--- src/rtl/mod_addsub_pipe.sv ---
// mod_addsub_pipe - two-stage pipelined, multi-lane modular add/subtract unit
// for the Kyber arithmetic datapath (NTT butterflies, polynomial add/sub).
//
// Stage 1 registers the raw per-lane sum or difference (DWIDTH+1 bits, two's
// complement for subtract). Stage 2 applies a single conditional +/-Q
// correction and presents the result. Both stages use valid/ready handshakes
// with full backpressure.
//
// Ports:
//   clk        rising-edge clock
//   rst_n      asynchronous active-low reset
//   clr        synchronous flush of all in-flight beats (err is kept)
//   in_valid   input beat valid
//   in_ready   unit can accept a beat this cycle
//   in_op      0 = (a+b) mod Q, 1 = (a-b) mod Q, shared by all lanes
//   in_a/in_b  operands, lane i at [i*DWIDTH +: DWIDTH]
//   in_tag     sideband returned unchanged with the result
//   out_valid  result beat valid
//   out_ready  downstream accepts the result
//   out_data   results, each lane in [0, Q-1]
//   out_tag    tag of the result beat
//   err        sticky operand range error
//
// Optional feature macro: MOD_ADDSUB_RANGE_CHECK_EN
//   defined     : any accepted beat with a lane operand >= Q sets err (sticky
//                 until rst_n); the beat still flows through normally.
//   not defined : err is tied to 0 and no range comparators are built.
module mod_addsub_pipe #(
  parameter int DWIDTH = 12,
  parameter int Q      = 3329,
  parameter int LANES  = 4,
  parameter int TAG_W  = 8
) (
  input  logic                      clk,
  input  logic                      rst_n,
  input  logic                      clr,
  input  logic                      in_valid,
  output logic                      in_ready,
  input  logic                      in_op,
  input  logic [LANES*DWIDTH-1:0]   in_a,
  input  logic [LANES*DWIDTH-1:0]   in_b,
  input  logic [TAG_W-1:0]          in_tag,
  output logic                      out_valid,
  input  logic                      out_ready,
  output logic [LANES*DWIDTH-1:0]   out_data,
  output logic [TAG_W-1:0]          out_tag,
  output logic                      err
);

  localparam int RW = DWIDTH + 1;
  localparam logic [RW-1:0] Q_R = RW'(Q);

  logic                    s1_valid_q, s1_valid_d;
  logic                    s1_op_q, s1_op_d;
  logic [TAG_W-1:0]        s1_tag_q, s1_tag_d;
  logic [LANES*RW-1:0]     s1_raw_q, s1_raw_d;
  logic                    s2_valid_q, s2_valid_d;
  logic [LANES*DWIDTH-1:0] out_data_q, out_data_d;
  logic [TAG_W-1:0]        out_tag_q, out_tag_d;

  logic                    s2_can_load;
  logic                    s1_can_load;
  logic                    in_fire;
  logic [LANES*RW-1:0]     raw_in;
  logic [LANES*DWIDTH-1:0] corr;

  // Raw per-lane result; the extra MSB is the carry (add) or sign (sub).
  always_comb begin
    raw_in = '0;
    for (int i = 0; i < LANES; i++) begin
      if (in_op) begin
        raw_in[i*RW +: RW] = {1'b0, in_a[i*DWIDTH +: DWIDTH]} - {1'b0, in_b[i*DWIDTH +: DWIDTH]};
      end else begin
        raw_in[i*RW +: RW] = {1'b0, in_a[i*DWIDTH +: DWIDTH]} + {1'b0, in_b[i*DWIDTH +: DWIDTH]};
      end
    end
  end

  // One conditional correction per lane. The fix-up arithmetic is done in
  // DWIDTH bits: for in-range operands the true result fits, so wrapping
  // modulo 2^DWIDTH gives the same answer as the wider computation.
  always_comb begin
    corr = '0;
    for (int i = 0; i < LANES; i++) begin
      if (s1_op_q) begin
        if (s1_raw_q[i*RW + DWIDTH]) begin
          corr[i*DWIDTH +: DWIDTH] = s1_raw_q[i*RW +: DWIDTH] + Q_R[DWIDTH-1:0];
        end else begin
          corr[i*DWIDTH +: DWIDTH] = s1_raw_q[i*RW +: DWIDTH];
        end
      end else begin
        if (s1_raw_q[i*RW +: RW] >= Q_R) begin
          corr[i*DWIDTH +: DWIDTH] = s1_raw_q[i*RW +: DWIDTH] - Q_R[DWIDTH-1:0];
        end else begin
          corr[i*DWIDTH +: DWIDTH] = s1_raw_q[i*RW +: DWIDTH];
        end
      end
    end
  end

  always_comb begin
    s2_can_load = !s2_valid_q || out_ready;
    s1_can_load = !s1_valid_q || s2_can_load;
    in_fire     = in_valid && s1_can_load;

    s1_valid_d  = s1_valid_q;
    s1_op_d     = s1_op_q;
    s1_tag_d    = s1_tag_q;
    s1_raw_d    = s1_raw_q;
    s2_valid_d  = s2_valid_q;
    out_data_d  = out_data_q;
    out_tag_d   = out_tag_q;

    if (s2_can_load) begin
      s2_valid_d = s1_valid_q;
      if (s1_valid_q) begin
        out_data_d = corr;
        out_tag_d  = s1_tag_q;
      end
    end

    if (s1_can_load) begin
      s1_valid_d = in_valid;
      if (in_fire) begin
        s1_op_d  = in_op;
        s1_tag_d = in_tag;
        s1_raw_d = raw_in;
      end
    end

    // Flush wins over every load; payload registers may still update but
    // are never presented without a valid bit.
    if (clr) begin
      s1_valid_d = 1'b0;
      s2_valid_d = 1'b0;
    end
  end

  always_ff @(posedge clk or negedge rst_n) begin
    if (!rst_n) begin
      s1_valid_q <= 1'b0;
      s1_op_q    <= 1'b0;
      s1_tag_q   <= '0;
      s1_raw_q   <= '0;
      s2_valid_q <= 1'b0;
      out_data_q <= '0;
      out_tag_q  <= '0;
    end else begin
      s1_valid_q <= s1_valid_d;
      s1_op_q    <= s1_op_d;
      s1_tag_q   <= s1_tag_d;
      s1_raw_q   <= s1_raw_d;
      s2_valid_q <= s2_valid_d;
      out_data_q <= out_data_d;
      out_tag_q  <= out_tag_d;
    end
  end

  assign in_ready  = s1_can_load;
  assign out_valid = s2_valid_q;
  assign out_data  = out_data_q;
  assign out_tag   = out_tag_q;

`ifdef MOD_ADDSUB_RANGE_CHECK_EN
  logic err_q, err_d;
  logic range_bad;

  always_comb begin
    range_bad = 1'b0;
    for (int i = 0; i < LANES; i++) begin
      if (({1'b0, in_a[i*DWIDTH +: DWIDTH]} >= Q_R) || ({1'b0, in_b[i*DWIDTH +: DWIDTH]} >= Q_R)) begin
        range_bad = 1'b1;
      end
    end
    err_d = err_q || (in_fire && range_bad);
  end

  always_ff @(posedge clk or negedge rst_n) begin
    if (!rst_n) begin
      err_q <= 1'b0;
    end else begin
      err_q <= err_d;
    end
  end

  assign err = err_q;
`else
  assign err = 1'b0;
`endif

endmodule

--- config.mk ---
export PLATFORM = asap7
export DESIGN_NAME = mod_addsub_pipe
export DESIGN_NICKNAME = d
export VERILOG_FILES = /design/src/rtl/mod_addsub_pipe.sv
export SDC_FILE = /design/constraint.sdc
export NUM_CORES = 1
export LEC_CHECK = 0
export BUFFER_PORTS_ARGS = -buffer_cell BUFx2_ASAP7_75t_R
export CORE_MARGIN = 1
export CORE_UTILIZATION = 46
export CORNER = WC
export CTS_CLUSTER_SIZE = 14
export DETAILED_ROUTE_END_ITERATION = 10
export PLACE_DENSITY = 0.67
export SETUP_SLACK_MARGIN = 2.0
export SLEW_MARGIN = 20
export SYNTH_ARGS = -nofsm -noshare
export SYNTH_HDL_FRONTEND = slang
export SYNTH_SLANG_ARGS = --single-unit
--- constraint.sdc ---
# times in ps, capacitances in fF
create_clock -name clk -period 1265 [get_ports clk]
set_input_delay 126.5 -clock clk [delete_from_list [all_inputs] [get_ports clk]]
set_output_delay 126.5 -clock clk [all_outputs]
set_load 2 [all_outputs]
# Word level (Yosys, flattened, before mapping)
# Index checks and enable logic that the tools add are counted.
# classes
add_sub_neg,16
magnitude_cmp,4
mux,20
n_reduce_logical,9
# ops
op,count
$mux W12,12
$add A12 B12 Y13,4
$ge A13 B12 Y1 const B,4
$mux W13,4
$sub A12 B12 Y13,4
$add A12 B12 Y12 const B,4
$sub A12 B12 Y12 const B,4
$mux W1,4
$reduce_and A2 Y1,2
$reduce_bool A2 Y1,2
$logic_not A1 Y1,2
$logic_or A1 B1 Y1,2
$logic_and A1 B1 Y1,1
# word_totals
register_bits,119
in_bits,110
output_inout_bits,59
word_cells,56

# Longest topological paths before layout
# Gate-level depths: netlist of run 1.
# logic_depth
word_depth,5
mapped_depth,19
mapped_depth_nobuf,15

# Worst setup path before layout of run 1
# No wires, ideal clock.
# synth_timing
path_type,input -> register
startpoint,input in_op
endpoint,register s1_raw_q[11]
setup_time_ps,10.6
t_arrival_ps,986.7
t_required_ps,1254.4
slack_ps,267.7
stages,19
path_buffers,4
cell_sequence,INVx1 > BUFx2 > BUFx2 > BUFx2 > AND2x2 > XNOR2x2 > FAx1 > INVx1 > FAx1 > INVx1 > OA21x2 > AO33x2 > MAJx2 > MAJx2 > OA21x2 > OA211x2 > OR5x1 > OA211x2 > BUFx6f
# synth_via
elab_chain_len,1
# synth_rtl
element,line_no,rtl
"start, declared",39,"input logic in_op,"
$mux W13,71,if (in_op) begin
"end signal, assigned",152,s1_raw_q <= s1_raw_d;
"end, declared",56,"logic [LANES*RW-1:0] s1_raw_q, s1_raw_d;"
# No other way between the ends.
# A chain may end at the register's enable or synchronous reset.

# Worst setup path in the final report of run 1
# Ends and elaborated chain as after synthesis.

==> results.md, run 1 <==
- Row count: 70
- Post-cts resize count: 0
- Overall routing resource usage: 0.0896
- Compound-cell area share of the yosys netlist: 0.260
- CP arrival: 884 ps
- Global-route wire length before repair: roughly 5400 um
- Logic depth of the worst register-to-register path: 7
- Post-synthesis cell area: 169 um2
- Hold Path Stages: 2
- LEAKAGE: 1750 nW
- Worst setup EP type: flop
- Die ar.: 447 um2
- Pwr per Cell Area: approximately 2300 nW/um2
- Share of layout cells above drive strength 1: 0.399
- Total Nets Final: around 1700
- Internal power: 280 uW
- Ys flop type: DFFASRHQNx1
- Routed length on M2: 1530 um
- Hold WC Path Type: in2reg
- Biggest area consumer among synthesized cells: DFFASRHQNx1
- Worst hold slack: 14.2 ps
- Area after DPL: 185 um2
- Routability Congestion: between 0.5 and 0.6
- Final Cycle Share: 0.619
- Net load switching power: 150 uW
- Mean Syn Cell Area: ~0.13 um2
- Synth top area cells: DFFASRHQNx1 27%, XNOR2x2 11%, AO21x1 6.1%
- Minimum clock period: approximately 780 ps
- CP Buf/Inv Count: 4
- Delay-heaviest family, CP: compound AO/OA/AOI/OAI gates
- Largest family of logic cells by synthesized area: compound AO/OA/AOI/OAI gates
- Final setup TNS: 0 ps
- Sw frac: 0.348
- Post-Route Skew: 8.12 ps
- Storage cell area: 45.1 um2
- CTS tree: done
- Cells after Synth: about 1300
- Area occupied by multi-input gates: about 110 um2
- Cell variety after synth: 43
- Initial Util: 0.467
- Yosys warnings: 1
- Final ANT Viol Nets: 0
- Wire per inst: slightly below 2 um
- HPWL after detailed placement: 2660 um
- Routed wl M3: between 1000 and 1500 um
- Post-route cell area: 190 um2
- Initial DRT Pass Iterations: 4
- CTS Sinks: 119
- Clock Latency Late Sink: 123 ps
- Asr flop ratio synth: 1.00
- Slew Limit Fails: 0
- Worst-margin pin slew: approximately 230 ps
- Hold Buf Count CTS: 0
- Adder-cell area share of the yosys netlist: 0.0213
- FMAX: approximately 1.3 GHz
- P&R area growth vs syn: 12.5%
- Slowest CP cell: OR5x1
- CP startpoint kind: input port
- CP Cell Sequence: BUFx2 > INVx3 > AND2x2 > XNOR2x2 > FAx1 > INVx1 > FAx1 > INVx1 > OA21x2 > AO33x2 > MAJx2 > MAJx2 > OA21x2 > OA211x2 > OR5x1 > OA211x2
- DR WL M4: around 280 um
- Unrepaired setup endpoints after global routing: no
- Yosys top cell area share: 0.267
- Die Y: about 21 um
- Worst path depth: 16
- DIE WIDTH: around 21 um
- Required @ worst endpoint: ~1400 ps
- Largest net degree at the start of global routing: just over 70
- Initial detailed-routing violation count: roughly 270
- VDD IR max: ~940 uV
- Simple-gate portion of the synthesized area: 0.236
- #FFs+latches synth: around 120
- IO buf count: roughly 170
- Final Hold Viols: 0
- Drt total wl: 3320 um
- Core ar.: ~360 um2
- Sequential area share after synthesis: 0.267
- Max Cap Viol: 0
- Clk pwr share: 0.217
- Via density: 7.15
- Xor and xnor fraction of the mapped netlist area: 0.145
- Top-count cell post-synth: INVx1
- Grt ovf: 0
- Crit Path Max Fanout: 33
- Clk buf depth: 2
- H-tree depth: 4
- Clock slew at reported path FFs: 23 ps
- DRC viols: 0
- Fillers: about 2000
- # setup viols final: 0
- Number of setup buffers added after CTS: 0
- Clock buffer count from CTS: 17
- Top cells by count, synth: 128 x INVx1, 119 x DFFASRHQNx1, 118 x AO21x1
- Max-slew headroom: 0.273
- Final worst slack: a little under 500 ps
- DP Worst Slack: between 300 and 400 ps
- Vias in the first global route: 10900
- N_diodes: 0
- Run status: complete, no violations
- CTS root buf: BUFx4
- Critical path class: in2reg
- Vias post-DR: between 10000 and 15000
- Ports: between 150 and 200
- Flop pwr share: 0.320
- Comb pwr share: 0.463
- Crit path largest cell delay: a little over 70 ps
==> cell type report <==
cell class | instances | area share
clock buffers | 22 | 0.0224
clock inverters | 10 | 0.00438
inverters | 128 | 0.0297
multi-input cells | 976 | 0.588
flip-flops and latches | 119 | 0.238
well taps | 140 | 0.0215
tie cells | 120 | 0.0277
repair buffers | 177 | 0.0685
==> state kept, by name (all words and copies together), names as in the netlist <==
signal / count
s1_raw_q: 52
s1_op_q: 1
s1_valid_q: 1
out_tag: 8
out_data: 48
out_valid: 1
s1_tag_q: 8
==> cell families (layout without fill, tap and decap cells) <==
logic type / count (synthesis) / count (layout)
adders and majority gates: 23 / 23
xor gates and xnor gates: 152 / 152
other: 2 / 120
DFF: 119 / 119
buffers and inverters: 211 / 337
AOI/OAI and AO/OA: 373 / 373
and+or+nand+nor: 428 / 428
==> through the flow <==
stage                     std cells  total power, mW  utilization
after floorplan                1426            0.302            -
after CTS                      1692            0.435        0.525
after global routing           1692            0.450        0.525
after global placement         1660            0.339        0.511
final                          1692            0.432        0.525
after detailed placement       1660            0.341        0.511
==> worst paths after layout <==
check / start / slack [ps] / endpoint
worst max-delay path: in_op / 482 / s1_raw_q[11]$_DFFE_PN0P_
min in group asynchronous: rst_n / 35 / s1_raw_q[11]$_DFFE_PN0P_
worst min-delay path: clr / 14 / s1_valid_q$_DFFE_PN0P_
worst min register to register: out_data[47]$_DFFE_PN0P_ / 86 / out_data[47]$_DFFE_PN0P_
max in group asynchronous: rst_n / 1038 / s1_tag_q[5]$_DFFE_PN0P_
worst max register to register: s1_valid_q$_DFFE_PN0P_ / 604 / s1_raw_q[12]$_DFFE_PN0P_
==> layout by cell type (no fill, tap or decap), types with 8 or more instances in the layout <==
| cell | count |
|---|---|
| OAI21x1 | 27 |
| NAND2x1 | 85 |
| FAx1 | 8 |
| AO21x1 | 118 |
| INVx1 | 127 |
| AOI221x1 | 10 |
| OA21x2 | 95 |
| OA31x2 | 9 |
| OR4x1 | 18 |
| BUFx2 | 174 |
| AND4x1 | 17 |
| AOI211x1 | 11 |
| DFFASRHQNx1 | 119 |
| AOI21x1 | 31 |
| AND3x1 | 50 |
| AO31x2 | 12 |
| NOR2x1 | 69 |
| NOR3x1 | 10 |
| TIEHIx1 | 119 |
| OR2x2 | 28 |
| OA211x2 | 14 |
| AO221x1 | 10 |
| AND2x2 | 76 |
| AO32x1 | 14 |
| OR3x1 | 45 |
| MAJx2 | 15 |
| XNOR2x2 | 114 |
| OR5x1 | 17 |
| BUFx10 | 16 |
| XOR2x2 | 35 |
==> power by group through the flow <==
stage                     sequential [mW]  clock, mW  combinational (mW)
after floorplan                     0.131          0               0.171
after global routing                0.140     0.0988               0.211
after CTS                           0.138     0.0953               0.202
final                               0.138     0.0939               0.200
after detailed placement            0.139          0               0.201
after global placement              0.139          0               0.200
==> worst reg2reg max path, stage by stage (launching register included) <==
cell and delay [ps]:
DFFASRHQNx1 109, OR3x1 53, BUFx2 67, AND2x2 119, BUFx2 129, AND2x2 84, NAND3x1 27, AND3x1 39
==> per-layer routing <==
metal | track usage | vias to the layer above | part of all wire
M2 | 0.242 | 6627 | 0.46
M1 | - | 4829 | -
M5 | 0.0211 | 0 | 0.024
M4 | 0.0255 | 93 | 0.085
M3 | 0.154 | 546 | 0.43
M7 | 0 | - | 0
M6 | 0 | 0 | 0
(Power assumes the default switching activity.)
==> run 2: changes to the inputs <==
- clock period: 1265 -> 820 ps (I/O delays scaled with it)
==> results.md, run 2 (synthesized netlist as in run 1, its figures left out) <==
- Run status: complete, no violations
- Unrepaired setup endpoints after global routing: no
- P&R area growth vs syn: 13.8%
- IO buf count: 167
- Share of layout cells above drive strength 1: 0.407
- CP arrival: between 700 and 800 ps
- Final Cycle Share: 0.812
- Wire per inst: 1.95 um
- Reg2Reg Setup Slack: ~210 ps
- Core ar.: 361 um2
- Fillers: about 1900
- Routability Congestion: 0.565
- Commonest non-fill, non-tap cells in the layout: 191 x BUFx2, 127 x INVx1, 119 x DFFASRHQNx1, 119 x TIEHIx1, 118 x AO21x1
- Critical path class: in2reg
- Vias post-DR: 12300
- Area occupied by multi-input gates: around 110 um2
- CP Cell Sequence: BUFx2 > INVx5 > AND2x4 > XNOR2x2 > FAx1 > INVx1 > FAx1 > INVx1 > OA21x2 > AO33x2 > MAJx2 > MAJx2 > OA21x2 > OA211x2 > OR5x1 > OA211x2
- Initial Util: 0.467
- R2R Path Start: s1_raw_q[0]$_DFFE_PN0P_
- Worst setup EP type: flop
- Overall routing resource usage: 0.0906
- CTS Sinks: roughly 120
- Die Y: 21.2 um
- DIE WIDTH: 21.2 um
- # setup viols final: 0
- VDD IR max: between 1000 and 1500 uV
- Post-Route Skew: between 8 and 9 ps
- Slowest CP cell: OR5x1
- Required @ worst endpoint: between 900 and 1000 ps
- Delay-heaviest family, CP: compound AO/OA/AOI/OAI gates
- LEAKAGE: approximately 1800 nW
- Via density: 7.18
- Initial DRT Pass Iterations: 4
- Vias in the first global route: 11000
- Largest net degree at the start of global routing: 63
- Post-cts resize count: 0
- H-tree depth: 4
- Slew Limit Fails: 0
- Grt ovf: 0
- Max reg flops: 52
- Clock Latency Late Sink: between 100 and 150 ps
- HPWL after detailed placement: 2670 um
- Worst-margin pin slew: 229 ps
- Leading cell type in the layout, fill and taps excluded: BUFx2
- Row count: 70
- Max Cap Viol: 0
- CP startpoint kind: input port
- Ports: about 170
- Worst setup startpoint: in_op
- Register bank with the most flops: s1_raw_q
- DRC viols: 0
- Final Hold Viols: 0
- Die ar.: between 400 and 500 um2
- Total power: ~670 uW
- Crit path largest cell delay: 65 ps
- Minimum clock period: 666 ps
- CP Buf/Inv Count: 4
- Hold WC Path Type: in2reg
- Clock slew at reported path FFs: about 23 ps
- Final setup TNS: 0 ps
- CTS tree: done
- CTS root buf: BUFx4
- Max-slew headroom: 0.283
- Min-Delay Startpoint: clr
- Clk buf depth: 2
- FMAX: ~1.5 GHz
- Initial detailed-routing violation count: roughly 300
- N_diodes: 0
- Total Nets Final: between 1500 and 2000
- Pwr per Cell Area: 3470 nW/um2
- Final ANT Viol Nets: 0
- Storage cell area: 45.1 um2
- Global-route wire length before repair: roughly 5400 um
- Crit Path Max Fanout: 7
- Drt total wl: 3350 um
- Clock buffer count from CTS: 17
## run 2: layout make-up
type / instances / share of cell area
clock inverters: 14 / 0.0106
flip-flops and latches: 119 / 0.235
multi-input cells: 976 / 0.582
repair buffers: 197 / 0.0762
inverters: 128 / 0.0295
well taps: 140 / 0.0213
tie cells: 120 / 0.0273
clock buffers: 18 / 0.0186
## run 2: per-stage QoR
step                utilization  setup slack [ps]  area, um2  hold slack, ps  std cells
CTS                       0.530               157        192            1.38       1707
global route              0.531               145        192           0.407       1712
finish                    0.531               154        192            10.4       1712
detailed placement        0.513              35.4        185            84.5       1664
global placement          0.513              37.4        185            84.8       1664
floorplan                     -              2.48        175            53.8       1426
## run 2: worst register-to-register path, stage delays in order, from the launching register on
cell and delay [ps]:
DFFASRHQNx1 134, AND4x1 84, AND5x1 75, OA21x2 43, OAI21x1 34, AND2x2 57, AND5x1 42, AO21x1 34
XNOR2x2 44, OA21x2 30
## run 2: power breakdown
| group | total (mW) | switching, mW | internal, mW |
|---|---|---|---|
| registers | 0.212 | 0.0385 | 0.174 |
| clock network | 0.144 | 0.0639 | 0.0796 |
| logic | 0.310 | 0.137 | 0.172 |
| total | 0.666 | 0.239 | 0.425 |
## run 2: timing repair
action | 4_1_cts | 5_1_grt
hold endpoints to repair | 67 | 8
setup buffers | 0 | 0
hold buffers | 11 | 5
## run 2: final timing paths
path                                            end  cells past startpoint
max                        s1_raw_q[11]$_DFFE_PN0P_                     16
min                           out_valid$_DFFE_PN0P_                      4
max reg2reg                 out_data[7]$_DFFE_PN0P_                      9
min reg2reg                out_data[47]$_DFFE_PN0P_                      1
max in group asynchronous    out_tag[6]$_DFFE_PN0P_                      4
min in group asynchronous   s1_raw_q[2]$_DFFE_PN0P_                      3
## run 2: layer usage
layer	vias to the layer above	part of all wire	track usage	wire (um)
M1	4870	-	-	-
M5	0	0.024	0.0210	79
M6	0	0	0	0
M2	6790	0.46	0.239	1550
M4	90	0.079	0.0270	263
M3	544	0.44	0.159	1460
M7	-	0	0	0
